$ cat src/rtl/axi4lite_regfile_slave.sv
// rtl/axi4lite_regfile_slave.sv - AXI4-Lite slave with byte-strobed register file, RO status slots and range errors
//
// Ports:
//   ACLK, ARESETn                      clock, asynchronous active-low reset
//   AWADDR/AWVALID/AWREADY             write address channel
//   WDATA/WSTRB/WVALID/WREADY          write data channel
//   BRESP/BVALID/BREADY                write response channel
//   ARADDR/ARVALID/ARREADY             read address channel
//   RDATA/RRESP/RVALID/RREADY          read data channel
//   reg_out                            flat register contents, slot i at [i*DATA_WIDTH +: DATA_WIDTH]
//   status_in                          values returned by reads of read-only slots
//   reg_wr_pulse                       one-cycle pulse per register on a committed write

module axi4lite_regfile_slave #(
    parameter int                 DATA_WIDTH = 32,
    parameter int                 ADDR_WIDTH = 8,
    parameter int                 NUM_REGS   = 16,
    parameter logic [NUM_REGS-1:0] RO_MASK   = {NUM_REGS{1'b0}}
) (
    input  logic                           ACLK,
    input  logic                           ARESETn,
    input  logic [ADDR_WIDTH-1:0]          AWADDR,
    input  logic                           AWVALID,
    output logic                           AWREADY,
    input  logic [DATA_WIDTH-1:0]          WDATA,
    input  logic [DATA_WIDTH/8-1:0]        WSTRB,
    input  logic                           WVALID,
    output logic                           WREADY,
    output logic [1:0]                     BRESP,
    output logic                           BVALID,
    input  logic                           BREADY,
    input  logic [ADDR_WIDTH-1:0]          ARADDR,
    input  logic                           ARVALID,
    output logic                           ARREADY,
    output logic [DATA_WIDTH-1:0]          RDATA,
    output logic [1:0]                     RRESP,
    output logic                           RVALID,
    input  logic                           RREADY,
    output logic [NUM_REGS*DATA_WIDTH-1:0] reg_out,
    input  logic [NUM_REGS*DATA_WIDTH-1:0] status_in,
    output logic [NUM_REGS-1:0]            reg_wr_pulse
);

    localparam int STRB_W = DATA_WIDTH / 8;
    localparam int OFF_W  = $clog2(STRB_W);
    localparam int IDX_W  = ADDR_WIDTH - OFF_W;

    localparam logic [1:0] RESP_OKAY   = 2'b00;
    localparam logic [1:0] RESP_SLVERR = 2'b10;

    typedef enum logic {W_IDLE = 1'b0, W_RESP = 1'b1} wstate_t;
    typedef enum logic {R_IDLE = 1'b0, R_RESP = 1'b1} rstate_t;

    wstate_t r_wstate, w_wstate_nxt;
    rstate_t r_rstate, w_rstate_nxt;

    logic [DATA_WIDTH-1:0] r_regs [NUM_REGS];

    // Write capture: each channel is held independently until its partner arrives
    logic              r_aw_held;
    logic              r_w_held;
    logic [IDX_W-1:0]  r_aw_idx;
    logic [DATA_WIDTH-1:0] r_wdata;
    logic [STRB_W-1:0] r_wstrb;
    logic [1:0]        r_bresp;
    logic [NUM_REGS-1:0] r_wr_pulse;

    logic [DATA_WIDTH-1:0] r_rdata;
    logic [1:0]            r_rresp;

    logic                  w_awready;
    logic                  w_wready;
    logic                  w_aw_hs;
    logic                  w_w_hs;
    logic                  w_ar_hs;
    logic                  w_commit;
    logic [IDX_W-1:0]      w_aw_idx;
    logic [DATA_WIDTH-1:0] w_wdata;
    logic [STRB_W-1:0]     w_wstrb;
    logic [NUM_REGS-1:0]   w_wr_sel;
    logic                  w_wr_ok;
    logic [IDX_W-1:0]      w_ar_idx;
    logic                  w_rd_hit;
    logic [DATA_WIDTH-1:0] w_rd_val;

    // Byte-offset bits and status slices of RW slots carry no information here
    logic w_unused_bits;
    assign w_unused_bits = ^{AWADDR[OFF_W-1:0], ARADDR[OFF_W-1:0], status_in};

    assign w_awready = (r_wstate == W_IDLE) && !r_aw_held;
    assign w_wready  = (r_wstate == W_IDLE) && !r_w_held;
    assign w_aw_hs   = AWVALID && w_awready;
    assign w_w_hs    = WVALID && w_wready;
    assign w_ar_hs   = ARVALID && (r_rstate == R_IDLE);

    // A channel completing on this edge is used directly, so commit can coincide with the last handshake
    assign w_commit  = (r_aw_held || w_aw_hs) && (r_w_held || w_w_hs);
    assign w_aw_idx  = r_aw_held ? r_aw_idx : AWADDR[ADDR_WIDTH-1:OFF_W];
    assign w_wdata   = r_w_held  ? r_wdata  : WDATA;
    assign w_wstrb   = r_w_held  ? r_wstrb  : WSTRB;
    assign w_ar_idx  = ARADDR[ADDR_WIDTH-1:OFF_W];

    // One-hot write target; stays all-zero for out-of-range or read-only addresses
    always_comb begin
        w_wr_sel = '0;
        for (int i = 0; i < NUM_REGS; i++) begin
            w_wr_sel[i] = (w_aw_idx == IDX_W'(i)) && !RO_MASK[i];
        end
    end
    assign w_wr_ok = |w_wr_sel;

    always_comb begin
        w_rd_hit = 1'b0;
        w_rd_val = '0;
        for (int i = 0; i < NUM_REGS; i++) begin
            if (w_ar_idx == IDX_W'(i)) begin
                w_rd_hit = 1'b1;
                w_rd_val = RO_MASK[i] ? status_in[i*DATA_WIDTH +: DATA_WIDTH] : r_regs[i];
            end
        end
    end

    always_comb begin
        w_wstate_nxt = r_wstate;
        case (r_wstate)
            W_IDLE: if (w_commit) w_wstate_nxt = W_RESP;
            W_RESP: if (BREADY)   w_wstate_nxt = W_IDLE;
        endcase
    end

    always_comb begin
        w_rstate_nxt = r_rstate;
        case (r_rstate)
            R_IDLE: if (ARVALID) w_rstate_nxt = R_RESP;
            R_RESP: if (RREADY)  w_rstate_nxt = R_IDLE;
        endcase
    end

    always_ff @(posedge ACLK or negedge ARESETn) begin
        if (!ARESETn) begin
            r_wstate <= W_IDLE;
            r_rstate <= R_IDLE;
        end else begin
            r_wstate <= w_wstate_nxt;
            r_rstate <= w_rstate_nxt;
        end
    end

    always_ff @(posedge ACLK or negedge ARESETn) begin
        if (!ARESETn) begin
            r_aw_held  <= 1'b0;
            r_w_held   <= 1'b0;
            r_aw_idx   <= '0;
            r_wdata    <= '0;
            r_wstrb    <= '0;
            r_bresp    <= RESP_OKAY;
            r_wr_pulse <= '0;
        end else begin
            r_wr_pulse <= w_commit ? w_wr_sel : '0;
            if (w_commit) begin
                r_aw_held <= 1'b0;
                r_w_held  <= 1'b0;
                r_bresp   <= w_wr_ok ? RESP_OKAY : RESP_SLVERR;
            end else begin
                if (w_aw_hs) begin
                    r_aw_held <= 1'b1;
                    r_aw_idx  <= AWADDR[ADDR_WIDTH-1:OFF_W];
                end
                if (w_w_hs) begin
                    r_w_held <= 1'b1;
                    r_wdata  <= WDATA;
                    r_wstrb  <= WSTRB;
                end
            end
        end
    end

    always_ff @(posedge ACLK or negedge ARESETn) begin
        if (!ARESETn) begin
            for (int i = 0; i < NUM_REGS; i++) begin
                r_regs[i] <= '0;
            end
        end else if (w_commit) begin
            for (int i = 0; i < NUM_REGS; i++) begin
                for (int k = 0; k < STRB_W; k++) begin
                    if (w_wr_sel[i] && w_wstrb[k]) begin
                        r_regs[i][k*8 +: 8] <= w_wdata[k*8 +: 8];
                    end
                end
            end
        end
    end

    // Read data is sampled from the pre-commit register value on a coincident write
    always_ff @(posedge ACLK or negedge ARESETn) begin
        if (!ARESETn) begin
            r_rdata <= '0;
            r_rresp <= RESP_OKAY;
        end else if (w_ar_hs) begin
            r_rdata <= w_rd_val;
            r_rresp <= w_rd_hit ? RESP_OKAY : RESP_SLVERR;
        end
    end

    for (genvar g = 0; g < NUM_REGS; g++) begin : g_reg_out
        assign reg_out[g*DATA_WIDTH +: DATA_WIDTH] = RO_MASK[g] ? '0 : r_regs[g];
    end

    assign AWREADY      = w_awready;
    assign WREADY       = w_wready;
    assign BVALID       = (r_wstate == W_RESP);
    assign BRESP        = r_bresp;
    assign ARREADY      = (r_rstate == R_IDLE);
    assign RVALID       = (r_rstate == R_RESP);
    assign RDATA        = r_rdata;
    assign RRESP        = r_rresp;
    assign reg_wr_pulse = r_wr_pulse;

endmodule

$ cat config.mk
export PLATFORM = ihp-sg13g2
export DESIGN_NAME = axi4lite_regfile_slave
export DESIGN_NICKNAME = d
export VERILOG_FILES = /design/src/rtl/axi4lite_regfile_slave.sv
export SDC_FILE = /design/constraint.sdc
export NUM_CORES = 1
export LEC_CHECK = 0
export ABC_CLOCK_PERIOD_IN_PS = 1600
export BUFFER_PORTS_ARGS = -buffer_cell sg13g2_buf_2
export CORE_ASPECT_RATIO = 1.75
export CORE_UTILIZATION = 40
export DETAILED_ROUTE_END_ITERATION = 12
export PLACE_DENSITY = 0.72
export SLEW_MARGIN = 20
export SYNTH_ARGS = -nofsm -noshare
export SYNTH_HDL_FRONTEND = slang
export SYNTH_SLANG_ARGS = --single-unit
$ cat constraint.sdc
create_clock -name ACLK -period 1.6 [get_ports ACLK]
set_input_delay 0.08 -clock ACLK [delete_from_list [all_inputs] [get_ports ACLK]]
set_output_delay 0.08 -clock ACLK [all_outputs]
set_load 0.1 [all_outputs]
$ cat ihp-sg13g2_excerpts/config.mk
# Excerpt of ihp-sg13g2/config.mk
# The design's config.mk overrides what is set with ?=.
export DONT_USE_CELLS += \
sg13g2_lgcp_1 \
sg13g2_sighold \
sg13g2_slgcp_1 \
sg13g2_dfrbp_2
export MIN_ROUTING_LAYER    ?= Metal2
export MAX_ROUTING_LAYER    ?= Metal5
$ cat ihp-sg13g2_excerpts/tech.lef
# Excerpt of ihp-sg13g2/lef/sg13g2_tech.lef
LAYER Metal2
  TYPE ROUTING ;
  DIRECTION VERTICAL ;
  PITCH 0.48 ;
  WIDTH 0.20 ;
END Metal2
LAYER Metal3
  TYPE ROUTING ;
  DIRECTION HORIZONTAL ;
  PITCH 0.42 ;
  WIDTH 0.20 ;
END Metal3
LAYER Metal4
  TYPE ROUTING ;
  DIRECTION VERTICAL ;
  PITCH 0.48 ;
  WIDTH 0.20 ;
END Metal4
LAYER Metal5
  TYPE ROUTING ;
  DIRECTION HORIZONTAL ;
  PITCH 0.42 ;
  WIDTH 0.20 ;
END Metal5
# Excerpt of ihp-sg13g2/lef/sg13g2_stdcell.lef
SITE CoreSite
  CLASS CORE ;
  SIZE 0.48 BY 3.78 ;
END CoreSite
$ cat ihp-sg13g2_excerpts/setRC.tcl
# Excerpt of ihp-sg13g2/setRC.tcl
# kohm/um and pF/um, for estimates until the routed wires are extracted.
set_layer_rc -layer Metal2 -resistance 2.53519E-03 -capacitance 1.69121E-04
set_layer_rc -layer Metal3 -resistance 1.54329E-03 -capacitance 1.82832E-04
set_layer_rc -layer Metal4 -resistance 6.31424E-04 -capacitance 1.66454E-04
set_layer_rc -layer Metal5 -resistance 6.84051E-04 -capacitance 8.57431E-05
set_wire_rc -signal -resistance 2.07259E-03 -capacitance 1.73072E-04
set_wire_rc -clock -resistance 2.48603E-03 -capacitance 1.44812E-04
$ cat ihp-sg13g2_excerpts/cells.lib
/* Excerpt of the cell library that the flow read, with its values unchanged. Cells: for some kinds
   of gate, the type with the most instances after synthesis (run 1). It also covers part of the
   worst setup path after synthesis (run 1). Some of that path's arcs have their delay table, with
   only the index points near the path's slews and loads. Where several tables fit an arc's edges,
   the slowest sets its delay; tables that set no delay on this path are left out. Everything else
   is left out. */
/* ihp-sg13g2/lib/sg13g2_stdcell_typ_1p20V_25C.lib */
library (sg13g2_stdcell_typ_1p20V_25C) {
  delay_model : table_lookup;
  capacitive_load_unit (1,pf);
  leakage_power_unit : "1pW";
  time_unit : "1ns";
  voltage_unit : "1V";
  nom_temperature : 25;
  nom_voltage : 1.2;
  operating_conditions (sg13g2_stdcell_typ_1p20V_25C) {
    process : 1;
    temperature : 25;
    voltage : 1.2;
  }
  lu_table_template (TIMING_DELAY_7x7ds1) {
    variable_1 : input_net_transition;
    variable_2 : total_output_net_capacitance;
  }
  cell (sg13g2_a221oi_1) {
    area : 14.5152;
    pin (Y) {
      direction : "output";
      function : "!((A1*A2)+(B1*B2)+C1)";
      timing () {
        related_pin : "C1";
        timing_sense : negative_unate;
        timing_type : combinational;
        when : "(A1 * !A2 * !B1 * !B2)";
        cell_fall (TIMING_DELAY_7x7ds1) {
          index_1 ("0.0966, 0.174, 0.3294");
          index_2 ("0.001, 0.0234");
          values ( \
            "0.0502378, 0.123184", \
            "0.0638506, 0.158274", \
            "0.0816278, 0.211206" \
          );
        }
      }
    }
    pin (A1) {
      direction : "input";
      capacitance : 0.00296655;
    }
    pin (A2) {
      direction : "input";
      capacitance : 0.00300247;
    }
    pin (B1) {
      direction : "input";
      capacitance : 0.00292453;
    }
    pin (B2) {
      direction : "input";
      capacitance : 0.00302059;
    }
    pin (C1) {
      direction : "input";
      capacitance : 0.0028559;
    }
  }
  cell (sg13g2_a22oi_1) {
    area : 10.8486;
    cell_leakage_power : 138.865;
    pin (Y) {
      direction : "output";
      function : "!((A1*A2)+(B1*B2))";
    }
    pin (A1) {
      direction : "input";
      capacitance : 0.00310361;
    }
    pin (A2) {
      direction : "input";
      capacitance : 0.00309569;
    }
    pin (B1) {
      direction : "input";
      capacitance : 0.00303787;
    }
    pin (B2) {
      direction : "input";
      capacitance : 0.00301539;
    }
  }
  cell (sg13g2_and3_1) {
    area : 12.7008;
    pin (X) {
      direction : "output";
      function : "(A*B*C)";
      timing () {
        related_pin : "C";
        timing_sense : positive_unate;
        timing_type : combinational;
        cell_fall (TIMING_DELAY_7x7ds1) {
          index_1 ("0.0966, 0.174, 0.3294");
          index_2 ("0.001, 0.0234, 0.039");
          values ( \
            "0.107598, 0.167, 0.202496", \
            "0.133672, 0.194448, 0.230026", \
            "0.171955, 0.236009, 0.271603" \
          );
        }
      }
    }
    pin (A) {
      direction : "input";
      capacitance : 0.00253572;
    }
    pin (B) {
      direction : "input";
      capacitance : 0.00251441;
    }
    pin (C) {
      direction : "input";
      capacitance : 0.00252248;
    }
  }
  cell (sg13g2_buf_1) {
    area : 7.2576;
    pin (X) {
      direction : "output";
      function : "A";
      timing () {
        related_pin : "A";
        timing_sense : positive_unate;
        timing_type : combinational;
        cell_rise (TIMING_DELAY_7x7ds1) {
          index_1 ("0.0186, 0.0966, 0.174");
          index_2 ("0.0234, 0.039");
          values ( \
            "0.115315, 0.158891", \
            "0.149228, 0.192875", \
            "0.170779, 0.214343" \
          );
        }
      }
    }
    pin (A) {
      direction : "input";
      capacitance : 0.00226339;
    }
  }
  cell (sg13g2_buf_2) {
    area : 9.072;
    pin (X) {
      direction : "output";
      function : "A";
      timing () {
        related_pin : "A";
        timing_sense : positive_unate;
        timing_type : combinational;
        cell_rise (TIMING_DELAY_7x7ds1) {
          index_1 ("0.0186, 0.0966");
          index_2 ("0.001, 0.0468");
          values ( \
            "0.0560683, 0.126202", \
            "0.0935084, 0.164723" \
          );
        }
      }
    }
    pin (A) {
      direction : "input";
      capacitance : 0.00261926;
    }
  }
  cell (sg13g2_buf_8) {
    area : 23.5872;
    cell_leakage_power : 692.69;
    pin (X) {
      direction : "output";
      function : "A";
    }
    pin (A) {
      direction : "input";
      capacitance : 0.00856578;
    }
  }
  cell (sg13g2_dfrbpq_1) {
    area : 48.9888;
    cell_leakage_power : 510.516;
    pin (Q) {
      direction : "output";
      function : "IQ";
      timing () {
        related_pin : "CLK";
        timing_sense : non_unate;
        timing_type : rising_edge;
        cell_rise (TIMING_DELAY_7x7ds1) {
          index_1 ("0.0186, 0.0966");
          index_2 ("0.0648, 0.108, 0.18");
          values ( \
            "0.336742, 0.456284, 0.655461", \
            "0.374646, 0.494267, 0.693571" \
          );
        }
      }
    }
    pin (CLK) {
      direction : "input";
      capacitance : 0.00276968;
    }
    pin (D) {
      direction : "input";
      capacitance : 0.00141962;
    }
    pin (RESET_B) {
      direction : "input";
      capacitance : 0.00508666;
    }
    ff (IQ,IQN) {
      clear : "RESET_B'";
      clocked_on : "CLK";
      next_state : "D";
    }
  }
  cell (sg13g2_inv_1) {
    area : 5.4432;
    pin (Y) {
      direction : "output";
      function : "!(A)";
      timing () {
        related_pin : "A";
        timing_sense : negative_unate;
        timing_type : combinational;
        cell_fall (TIMING_DELAY_7x7ds1) {
          index_1 ("0.3294, 0.6408, 1.263");
          index_2 ("0.0648, 0.108");
          values ( \
            "0.33725, 0.447722", \
            "0.457674, 0.59548", \
            "0.633677, 0.820791" \
          );
        }
      }
    }
    pin (A) {
      direction : "input";
      capacitance : 0.00286745;
    }
  }
  cell (sg13g2_mux2_1) {
    area : 18.144;
    cell_leakage_power : 246.339;
    pin (X) {
      direction : "output";
      function : "(!S*A0)+(S*A1)";
    }
    pin (A0) {
      direction : "input";
      capacitance : 0.00278055;
    }
    pin (A1) {
      direction : "input";
      capacitance : 0.00288461;
    }
    pin (S) {
      direction : "input";
      capacitance : 0.00505031;
    }
  }
  cell (sg13g2_nand2_1) {
    area : 7.2576;
    pin (Y) {
      direction : "output";
      function : "!(A*B)";
      timing () {
        related_pin : "B";
        timing_sense : negative_unate;
        timing_type : combinational;
        cell_rise (TIMING_DELAY_7x7ds1) {
          index_1 ("0.3294, 0.6408");
          index_2 ("0.001, 0.0234");
          values ( \
            "0.0840519, 0.222351", \
            "0.106256, 0.301444" \
          );
        }
      }
    }
    pin (A) {
      direction : "input";
      capacitance : 0.00288593;
    }
    pin (B) {
      direction : "input";
      capacitance : 0.00297812;
    }
  }
  cell (sg13g2_nor2_2) {
    area : 10.8864;
    cell_leakage_power : 165.861;
    pin (Y) {
      direction : "output";
      function : "!(A+B)";
    }
    pin (A) {
      direction : "input";
      capacitance : 0.00580332;
    }
    pin (B) {
      direction : "input";
      capacitance : 0.00560432;
    }
  }
}
== Cells and area after synthesis (run 1), for the excerpt's cell types ==
{| class="wikitable"
|+ Cells by type
! cell !! count !! area (sq um)
|-
| mux2_1 || 635 || 11,521.4
|-
| dfrbpq_1 || 608 || 29,785.2
|-
| a22oi_1 || 179 || 1,941.9
|-
| buf_8 || 95 || 2,240.8
|-
| buf_2 || 72 || 653.2
|-
| nor2_2 || 65 || 707.6
|-
| inv_1 || 62 || 337.5
|-
| buf_1 || 47 || 341.1
|-
| nand2_1 || 29 || 210.5
|-
| a221oi_1 || 13 || 188.7
|-
| and3_1 || 12 || 152.4
|-
| types not in the excerpt (23) || 339 || 4,516.0
|-
| all cells || 2,156 || 52,596.3
|}

== Cell delays on the worst setup path before layout (run 1) ==
Ideal clock, no wire load.

* Path type: register to register
* Launch clock arrival: 0.0000 ns

{| class="wikitable"
|+ Arc by arc
! cell !! arc !! transitions !! input slew (ns) !! fanout !! load capacitance (pF) !! arc delay (ns)
|-
| dfrbpq_1 || CLK->Q || rise->rise || 0.0000 || 3 || 0.1059 || 0.4415
|-
| inv_1 || A->Y || rise->fall || 0.4339 || 3 || 0.1060 || 0.4918
|-
| nand2_1 || B->Y || fall->rise || 0.3915 || 1 || 0.0027 || 0.0996
|-
| buf_2 || A->X || rise->rise || 0.0824 || 10 || 0.0283 || 0.1290
|-
| buf_1 || A->X || rise->rise || 0.0694 || 10 || 0.0287 || 0.1522
|-
| a221oi_1 || C1->Y || rise->fall || 0.1252 || 1 || 0.0025 || 0.0606
|-
| and3_1 || C->X || fall->fall || 0.1364 || 1 || 0.0030 || 0.1263
|-
| a22oi_1 || B2->Y || fall->rise || 0.0253 || 1 || 0.0014 || 0.0537
|}

* Arrival: 1.5546 ns
* Required time: 1.4675 ns
* Path slack: -0.0871 ns

==> results of run 1 <==
[power breakdown]
group / switching (uW) / internal (uW)
clock network: 4660 / 8800
registers: 2520 / 26500
logic: 16900 / 5330
total: 24100 / 40700
[cells by family after synthesis]
group / synth area share, %
AOI/OAI and AO/OA: 5.075
buffers and inverters: 8.597
DFF: 56.63
muxes: 23.21
other: 0.01380
and+or+nand+nor: 6.475
[area by class of cell]
class	instances	area [um2]	share of cell area, %
clock buffer	97	4400	6.788
inverter	63	346.6	0.5346
multi-input combinational	1220	18290	28.22
sequential	608	29790	45.95
tie	2	14.52	0.02239
timing repair buffer	1153	11980	18.49
[cell usage after synthesis]
cell        n
and4_1     43
or2_1       4
nand3b_1    7
mux2_1    635
buf_2      72
a221oi_1   13
nand2b_1   20
and3_1     12
nor3_1     16
buf_8      95
buf_16      7
a21o_1     11
nor2_2     65
dfrbpq_1  608
and2_1     24
nand3_1    17
mux4_1     18
nor2_1     17
buf_1      47
nor3_2      8
nor4_2      1
a21oi_1    22
inv_2       1
a22oi_1   179
tielo       1
nor2b_1    13
nand2_1    29
nand4_1    31
inv_1      62
o21ai_1    22
buf_4      43
nor4_1      8
nand2b_2    4
nand2_2     1
[sequential cells by signal, indices dropped and copies added (netlist names), 4 cells and up]
name,count
r_wdata,32
r_aw_idx,6
reg_wr_pulse,16
r_wstrb,4
reg_out,512
RDATA,32
[through the flow]
step | instance area [um2] | hold WS [ns] | instances | util, %
detailed placement | 59270 | 0.2259 | 2981 | 45.48
global route | 64820 | 0.2024 | 3143 | 49.75
CTS | 64590 | 0.1551 | 3134 | 49.57
finish | 64820 | 0.2773 | 3143 | 49.75
floorplan | 52610 | 0.1614 | 2157 | -
global placement | 59270 | 0.2241 | 2981 | 45.48
[repair_timing]
| action | in CTS | in global routing |
|---|---|---|
| gates resized for setup | 7 | 25 |
| endpoints found under the setup margin | 113 | 382 |
| pin swaps | 6 | 12 |
| endpoints found under the hold margin | 48 | 0 |
| setup buffers | 6 | 9 |
| hold buffers | 50 | 0 |
| gates cloned | 0 | 0 |
[worst max-delay path, delay by kind of cell (launching register included)]
family | cells | cell delay, ns
buffers and inverters | 3 | 0.41
multiplexers | 1 | 0.17
flip-flops | 1 | 0.19
AND/OR/NAND/NOR | 3 | 0.44
AO/OA/AOI/OAI | 1 | 0.21
[routing by layer]
metal | track usage (%) | vias up | routed length, um
Metal3 | 21.14 | 1291 | 75070
Metal2 | 32.72 | 11390 | 84590
Metal5 | 0.03697 | - | 266
Metal4 | 2.454 | 46 | 14650
Metal1 | - | 10238 | -
[final timing paths]
path / slack [ns] / end / cells past startpoint / start
setup / recovery: 0.05 / reg_out[411] / 8 / r_aw_held
hold / removal: 0.28 / RRESP[1] / 5 / ARADDR[6]
setup reg to reg: 0.05 / reg_out[411] / 8 / r_aw_held
hold reg to reg: 0.30 / RDATA[28] / 2 / RDATA[28]
max in group asynchronous: 0.49 / reg_out[500] / 6 / ARESETn
min in group asynchronous: 0.34 / reg_out[332] / 2 / ARESETn
==> reports/results.tsv, run 1 <==
stage	metric	value	unit
status	outcome	finished with violations	
status	failing checks	fanout limit	
global_routing	initial antenna violation count	2	
clock_network	CTS Root Cell	buf_16	
global_routing	first-pass GRT wire length	233.3	mm
die	# IOs	1140	
routing	DRC Markers	0	
critical_path	Worst path slowest cell	nand4_1	
die	Tap Cells	0	
routing	routed wire length	174.6	mm
synthesis	syn avg cell area	24.40	um2
sta	Final setup viols	0	
routing	Post-DRT Antenna Nets	0	
cells_and_area	Layout Nets	3712	
synthesis	yosys warns	1	
sta	pins over their fanout limit	1	
power	total power	64770	uW
critical_path	crit path kind	register to register	
routing	DR pass1 iterations	5	
critical_path	CP Cell Sequence	buf_8, nand2b_2, o21ai_1, nand4_1, buf_2, nor2_2, buf_8, mux2_1	
routing	wire per inst	55.55	um
critical_path	crit path launch type	register	
cells_and_area	share of layout cells above drive strength 1	32.39	%
synthesis	Syn Inst Count	2156	
sta	final worst slack	0.04597	ns
routing	DR iter-0 viols	2022	
sta	RSZ-0062 raised after global routing	true	
min_path	Hold Crit Class	input pin to register	
die	die width	309.1	um
clock_network	H-tree levels	4	
sta	setup_tns	0	ns
synthesis	sequential cell area fraction in the yosys report	56.63	%
die	die height	514.7	um
clock_network	CTS buffer count	93	
global_routing	vias in the first global route	22934	
job	max cap viols	0	
sta	Slew HR	72.96	%
synthesis	Seq cells post-synth	608	
die	Initial Util	40.37	%
power	maximum VDD drop	0.01298	V
place	DP Wirelength	137.3	mm
sta	fmax	0.6435	GHz
synthesis	Post-Syn Area	52600	um2
critical_path	Worst path max stage delay	0.24	ns
sta	Final period util	97.13	%
clock_network	Clk pin slew, worst setup/hold paths	0.02	ns
critical_path	Critical Path Sink Type	register	
sta	Worst Max-Slew Pin Slew	0.6779	ns
cells_and_area	commonest non-fill, non-tap cell in the layout	buf_2	
clock_network	clk sinks	608	
synthesis	Yosys cell types	34	
sta	final-report max-slew violation count	0	
power	Power per Cell Area	999.2	nW/um2
place	Port Buffers	621	
cells_and_area	commonest cells after routing, fill and taps aside	697 x buf_2, 635 x mux2_1, 607 x dfrbpq_1	
place	post-place setup slack	-0.1172	ns
critical_path	Critical Path RT	1.81	ns
sta	Max Clock Skew	0.01609	ns
routing	drt via density	7.307	
place	GP Congestion	0.5933	
sta	Final min period	1.554	ns
global_routing	Total GRT Usage	13.80	%
die	Rows	126	
cells_and_area	filler instances	6919	
synthesis	top-area cell type share of the netlist area	56.63	%
routing	Via Count	22965	
cells_and_area	Area growth syn-to-layout	23.23	%
cells_and_area	Antenna Diode Count	0	
critical_path	Max FO, Critical Path	8	
global_routing	largest net degree at the start of global routing	17	
critical_path	Critical Path AT	1.77	ns
clock_network	CTS Buffer Depth	3	
critical_path	cell mode on critical path	buf_8	
clock_network	clock latency on the worst-skew pair	0.34	ns
power	Leakage	4.660	uW
clock_network	CTS tree	built	
die	die footprint	159100	um2
die	CORE AREA	130300	um2
global_routing	Remaining Overflow, GRT	0	
synthesis	Synth area leader	dfrbpq_1	
sta	Fin. Hold Viols	0	
synthesis	top cells by area, synth	dfrbpq_1 57%, mux2_1 22%, buf_8 4.3%	
Power figures use the tool's default switching activity.
==> inputs of run 2 (changes only) <==
- CORE_ASPECT_RATIO: 1.75 -> not set
==> run 2 against run 1 <==
The flow finishes with violations (fanout limit, setup timing). Maximum frequency fell by 7.8%. Cell count about the same. Total power is 0.19% higher. Die area is 0.63% lower. Clock skew rose by 0.045 ns. Count of clock-buffer cells in the layout unchanged. Sequential power hardly changed. Critical path type unchanged. Clock power about the same. Highest routed layer unchanged.
==> reports/results.tsv, run 2 (synthesis gave the netlist of run 1 again) <==
stage	metric	value	unit	change
place	Port Buffers	621		unchanged
sta	final worst slack	-0.08631	ns	was 0.04597 ns
cells_and_area	Layout Nets	3710		was 3712
routing	DRC Markers	0		unchanged
die	die footprint	158100	um2	was 159100 um2
routing	Via Count	22871		was 22965
sta	Final period util	105.4	%	was 97.13%
cells_and_area	commonest non-fill, non-tap cell in the layout	buf_2		unchanged
sta	Fin. Hold Viols	0		unchanged
sta	Final setup viols	10		was 0
die	CORE AREA	130000	um2	was 130300 um2
die	Tap Cells	0		unchanged
die	Rows	95		was 126
sta	Worst Max-Slew Pin Slew	0.5114	ns	was 0.6779 ns
power	maximum VDD drop	0.01600	V	was 0.01298 V
clock_network	clock latency on the worst-skew pair	0.38	ns	was 0.34 ns
status	outcome	finished with violations		unchanged
critical_path	crit path launch type	register		unchanged
critical_path	Critical Path AT	1.93	ns	was 1.77 ns
global_routing	Total GRT Usage	14.14	%	was 13.80%
global_routing	Remaining Overflow, GRT	0		unchanged
cells_and_area	Antenna Diode Count	0		unchanged
sta	final-report max-slew violation count	0		unchanged
routing	wire per inst	56.73	um	was 55.55 um
die	Initial Util	40.47	%	was 40.37%
status	failing checks	fanout limit, setup timing		was fanout limit
critical_path	Critical Path Sink Type	register		unchanged
clock_network	CTS Root Cell	buf_16		unchanged
sta	Max Clock Skew	0.06074	ns	was 0.01609 ns
clock_network	CTS tree	built		unchanged
global_routing	first-pass GRT wire length	237.7	mm	was 233.3 mm
power	Power per Cell Area	1006	nW/um2	was 999.2 nW/um2
power	Leakage	4.641	uW	was 4.660 uW
routing	DR iter-0 viols	1776		was 2022
place	GP Congestion	0.6191		was 0.5933
routing	drt via density	7.281		was 7.307
routing	routed wire length	178.2	mm	was 174.6 mm
clock_network	Clk pin slew, worst setup/hold paths	0.02	ns	about the same
critical_path	Critical Path RT	1.85	ns	was 1.81 ns
place	DP Wirelength	137.7	mm	was 137.3 mm
clock_network	CTS Buffer Depth	3		unchanged
sta	Final min period	1.686	ns	was 1.554 ns
clock_network	CTS buffer count	93		unchanged
critical_path	Max FO, Critical Path	6		was 8
routing	DR pass1 iterations	5		unchanged
routing	Post-DRT Antenna Nets	0		unchanged
global_routing	largest net degree at the start of global routing	17		unchanged
clock_network	clk sinks	608		unchanged
job	max cap viols	0		unchanged
global_routing	initial antenna violation count	9		was 2
global_routing	vias in the first global route	22809		was 22934
cells_and_area	share of layout cells above drive strength 1	32.60	%	was 32.39%
die	die width	397.6	um	was 309.1 um
sta	pins over their fanout limit	1		unchanged
sta	setup_tns	-0.5395	ns	was 0 ns
cells_and_area	Area growth syn-to-layout	22.60	%	was 23.23%
sta	Slew HR	79.60	%	was 72.96%
die	# IOs	1140		unchanged
cells_and_area	final core utilization	49.62	%	was 49.75%
sta	fmax	0.5930	GHz	was 0.6435 GHz
cells_and_area	commonest cells after routing, fill and taps aside	728 x buf_2, 635 x mux2_1, 605 x dfrbpq_1		was 697 x buf_2, 635 x mux2_1, 607 x dfrbpq_1
cells_and_area	max reg flops	512		unchanged
die	die height	397.6	um	was 514.7 um
clock_network	H-tree levels	4		unchanged
place	post-place setup slack	-0.2302	ns	was -0.1172 ns
critical_path	crit path kind	register to register		unchanged
min_path	Hold Crit Class	input pin to asynchronous set/reset pin		was input pin to register
run 2: critical path, stage by stage (launching register included):
cell and delay (ns):
dfrbpq_2 0.23, inv_4 0.08, a22oi_1 0.17, buf_4 0.16, buf_2 0.09, nand4_1 0.17
buf_8 0.14, buf_1 0.09, nor2_2 0.09, buf_1 0.18, mux2_1 0.20
run 2: per-stage QoR:
stage          power (uW)  cells  hold WS (ns)  area (um2)
6_report            64890   3141        0.2284       64490
5_1_grt             66330   3141      0.003805       64490
4_1_cts             64570   3129       0.09342       64300
3_5_place_dp        51130   2970        0.2290       58940
3_3_place_gp        50720   2970        0.2272       58940
2_1_floorplan       45660   2157        0.1614       52610
run 2: layout make-up:
type                       count  area (um2)
sequential                   608       29790
tie                            2       14.52
multi-input combinational   1220       18290
inverter                      63       350.2
fill                        6925       65470
clock buffer                  97        4400
timing repair buffer        1151       11640
run 2: path summary, 6_finish.rpt:
kind / start / to / slack [ns] / cells past startpoint
worst max-delay path: r_w_held / reg_out[207] / -0.09 / 10
worst min-delay path: ARESETn / reg_out[124] / 0.23 / 2
worst max register to register: r_w_held / reg_out[207] / -0.09 / 10
worst min register to register: RDATA[12] / RDATA[12] / 0.31 / 2
max in group asynchronous: ARESETn / reg_out[0] / 0.80 / 4
min in group ACLK: ARADDR[5] / RDATA[22] / 0.25 / 6
run 2: timing repair:
item	in CTS	in global routing
hold endpoints to repair	46	1
hold buffers	47	1
setup buffers	16	16
resized for setup	11	20
pin swaps	11	10
setup endpoints to repair	273	170
run 2: layer usage:
metal | routed length [um] | global-route usage, % | share of wire (%)
Metal5 | 1301 | 0.1738 | 0.73
Metal4 | 10260 | 1.147 | 5.8
Metal3 | 83110 | 23.94 | 47
Metal2 | 83510 | 32.07 | 47
run 2: report_power, final:
group,internal [uW],total [uW],switching [uW]
registers,26500,29200,2680
logic,5250,22200,17000
clock network,8800,13500,4650
==> inputs of run 3 (changes only) <==
- CORE_AREA: not set -> 18 18 370 373
- CORE_UTILIZATION: 40 -> not set
- DIE_AREA: not set -> 0 0 388 391
- PLACE_DENSITY: 0.72 -> 0.75
==> run 3 against run 2 <==
The flow still finishes with violations (fanout limit, setup timing). Total power about the same. First-iteration DRC count increased by 4.1%. Cell area about the same. Clock skew decreased by 0.023 ns. Global-route usage increased by 0.37 points. Combinational power about the same. Critical path type unchanged. Critical endpoint is now reg_out[485]. Largest cell class unchanged.
==> reports/results.tsv, run 3 (synthesis gave the netlist of run 1 again) <==
stage	metric	value	unit	change
status	outcome	finished with violations		unchanged
status	failing checks	fanout limit, setup timing		unchanged
cells_and_area	finished layout cell area	64470	um2	was 64490 um2
die	# IOs	1140		unchanged
critical_path	Critical Path AT	1.81	ns	was 1.93 ns
sta	Max Clock Skew	0.03815	ns	was 0.06074 ns
global_routing	vias in the first global route	23006		was 22809
global_routing	Total GRT Usage	14.52	%	was 14.14%
die	die height	391	um	was 397.6 um
power	Power per Cell Area	1007	nW/um2	was 1006 nW/um2
cells_and_area	filler instances	6336		was 6925
power	total internal power	40630	uW	was 40590 uW
critical_path	crit path kind	register to register		unchanged
routing	drt via density	7.299		was 7.281
sta	final-report max-slew violation count	0		unchanged
critical_path	Max FO, Critical Path	8		was 6
job	max cap viols	0		unchanged
sta	Hold Slack	0.1417	ns	was 0.2284 ns
routing	wire per inst	56.23	um	was 56.73 um
cells_and_area	commonest cells after routing, fill and taps aside	739 x buf_2, 635 x mux2_1, 607 x dfrbpq_1		was 728 x buf_2, 635 x mux2_1, 605 x dfrbpq_1
die	Initial Util	42.59	%	was 40.47%
place	DP Wirelength	135.4	mm	was 137.7 mm
global_routing	initial antenna violation count	10		was 9
sta	Worst Max-Slew Pin Slew	0.5301	ns	was 0.5114 ns
die	die width	388	um	was 397.6 um
cells_and_area	Area growth syn-to-layout	22.57	%	was 22.60%
clock_network	clk sinks	608		unchanged
routing	Post-DRT Antenna Nets	0		unchanged
place	Cell Count Post-Placement	2974		was 2970
routing	routed wire length	176.0	mm	was 178.2 mm
clock_network	CTS buffer count	93		unchanged
cells_and_area	multi-input logic area	18290	um2	unchanged
global_routing	largest net degree at the start of global routing	17		unchanged
power	switching share of power	37.42	%	was 37.44%
die	die footprint	151700	um2	was 158100 um2
min_path	worst hold start	ARVALID		
critical_path	RR Startpoint	r_aw_held		was r_w_held
sta	Final period util	100.2	%	was 105.4%
cells_and_area	non-filler instance count after layout	3130		was 3141
sta	Final min period	1.603	ns	was 1.686 ns
clock_network	Clk pin slew, worst setup/hold paths	0.03	ns	was 0.02 ns
routing	DRC Markers	0		unchanged
sta	Fin. Hold Viols	0		unchanged
power	Clock power frac	20.7	%	about the same
place	post-place setup slack	-0.1374	ns	was -0.2302 ns
sta	final worst slack	-0.002927	ns	was -0.08631 ns
critical_path	crit path launch type	register		unchanged
die	Rows	93		was 95
clock_network	H-tree levels	4		unchanged
routing	DR pass1 iterations	5		unchanged
die	CORE AREA	123500	um2	was 130000 um2
clock_network	CTS Root Cell	buf_16		unchanged
critical_path	Critical Path Sink Type	register		unchanged
clock_network	CTS tree	built		unchanged
place	GP Congestion	0.6028		was 0.6191
critical_path	Critical Path RT	1.81	ns	was 1.85 ns
sta	fmax	0.6239	GHz	was 0.5930 GHz
clock_network	clock latency on the worst-skew pair	0.36	ns	was 0.38 ns
cells_and_area	share of layout cells above drive strength 1	33.07	%	was 32.60%
power	Leakage	4.262	uW	was 4.641 uW
global_routing	first-pass GRT wire length	235.5	mm	was 237.7 mm
cells_and_area	commonest non-fill, non-tap cell in the layout	buf_2		unchanged
place	Port Buffers	621		unchanged
sta	setup_tns	-0.005583	ns	was -0.5395 ns
power	Comb pwr share	34.3	%	was 34.2%
min_path	Hold Crit Class	input pin to register		was input pin to asynchronous set/reset pin
sta	Slew HR	78.86	%	was 79.60%
power	switching power	24300	uW	about the same
sta	pins over their fanout limit	1		unchanged
sta	Final setup viols	2		was 10
critical_path	Worst Setup SP	r_aw_held		was r_w_held
cells_and_area	Layout Nets	3699		was 3710
power	maximum VDD drop	0.01340	V	was 0.01600 V
power	Flop pwr share	45.0	%	about the same
place	placed inst area	59160	um2	was 58940 um2
routing	Via Count	22846		was 22871
routing	DR iter-0 viols	1849		was 1776
die	Tap Cells	0		unchanged
cells_and_area	Antenna Diode Count	0		unchanged
cells_and_area	FF/Latch Area	29790	um2	about the same
cells_and_area	max reg flops	512		unchanged
global_routing	Remaining Overflow, GRT	0		unchanged
clock_network	CTS Buffer Depth	3		unchanged
run 3: cell count changes in the layout (fill, tap and decap cells not counted), sizes merged:
cell	delta
buf	-10
dlygate4sd3	-1
run 3: worst max-delay path, stage by stage, from the launching register on:
cell	delay, ns
dfrbpq_2	0.22
buf_8	0.11
nand2b_2	0.12
o21ai_1	0.16
buf_2	0.14
nand4_1	0.12
buf_2	0.19
nor2_2	0.12
buf_8	0.13
mux2_1	0.17
run 3: final timing paths:
check	to	slack, ns	cells after the start
max in group asynchronous	reg_out[471]	0.82	6
worst max register to register	reg_out[485]	-0.003	9
min in group asynchronous	r_wdata[3]	0.22	2
worst min-delay path	RDATA[5]	0.14	4
worst min register to register	RDATA[20]	0.30	2
worst max-delay path	reg_out[485]	-0.003	9
run 3: what timing repair did:
item	in CTS	in global routing
setup buffers	8	5
gates resized for setup	3	7
endpoints found under the setup margin	138	270
hold buffers	47	0
pin swaps	5	6
endpoints found under the hold margin	46	0
run 3: metal layers:
layer / vias up / wire (um) / global-route usage (%)
Metal1: 10207 / - / -
Metal2: 11399 / 81040 / 32.16
Metal3: 1169 / 83910 / 25.23
Metal4: 71 / 10480 / 1.209
Metal5: - / 562 / 0.07214
run 3: area by class of cell:
type / instances / share of cell area, %
tie cells: 2 / 0.02251
flip-flops and latches: 608 / 46.20
clock buffers: 97 / 6.824
repair buffers: 1140 / 18.05
multi-input cells: 1220 / 28.37
inverters: 63 / 0.5375
run 3: through the flow:
stage | power [uW] | utilization, %
2_1_floorplan | 45660 | -
3_3_place_gp | 50770 | 47.89
3_5_place_dp | 51190 | 47.90
4_1_cts | 64630 | 52.15
5_1_grt | 66300 | 52.20
6_report | 64930 | 52.20
run 3: power groups by stage:
stage	sequential, uW	combinational (uW)	clock (uW)
after CTS	29100	22200	13400
after global routing	29500	22900	14000
after floorplan	40400	5240	0
after global placement	29000	21800	0
final	29200	22300	13500
after detailed placement	29200	22000	0
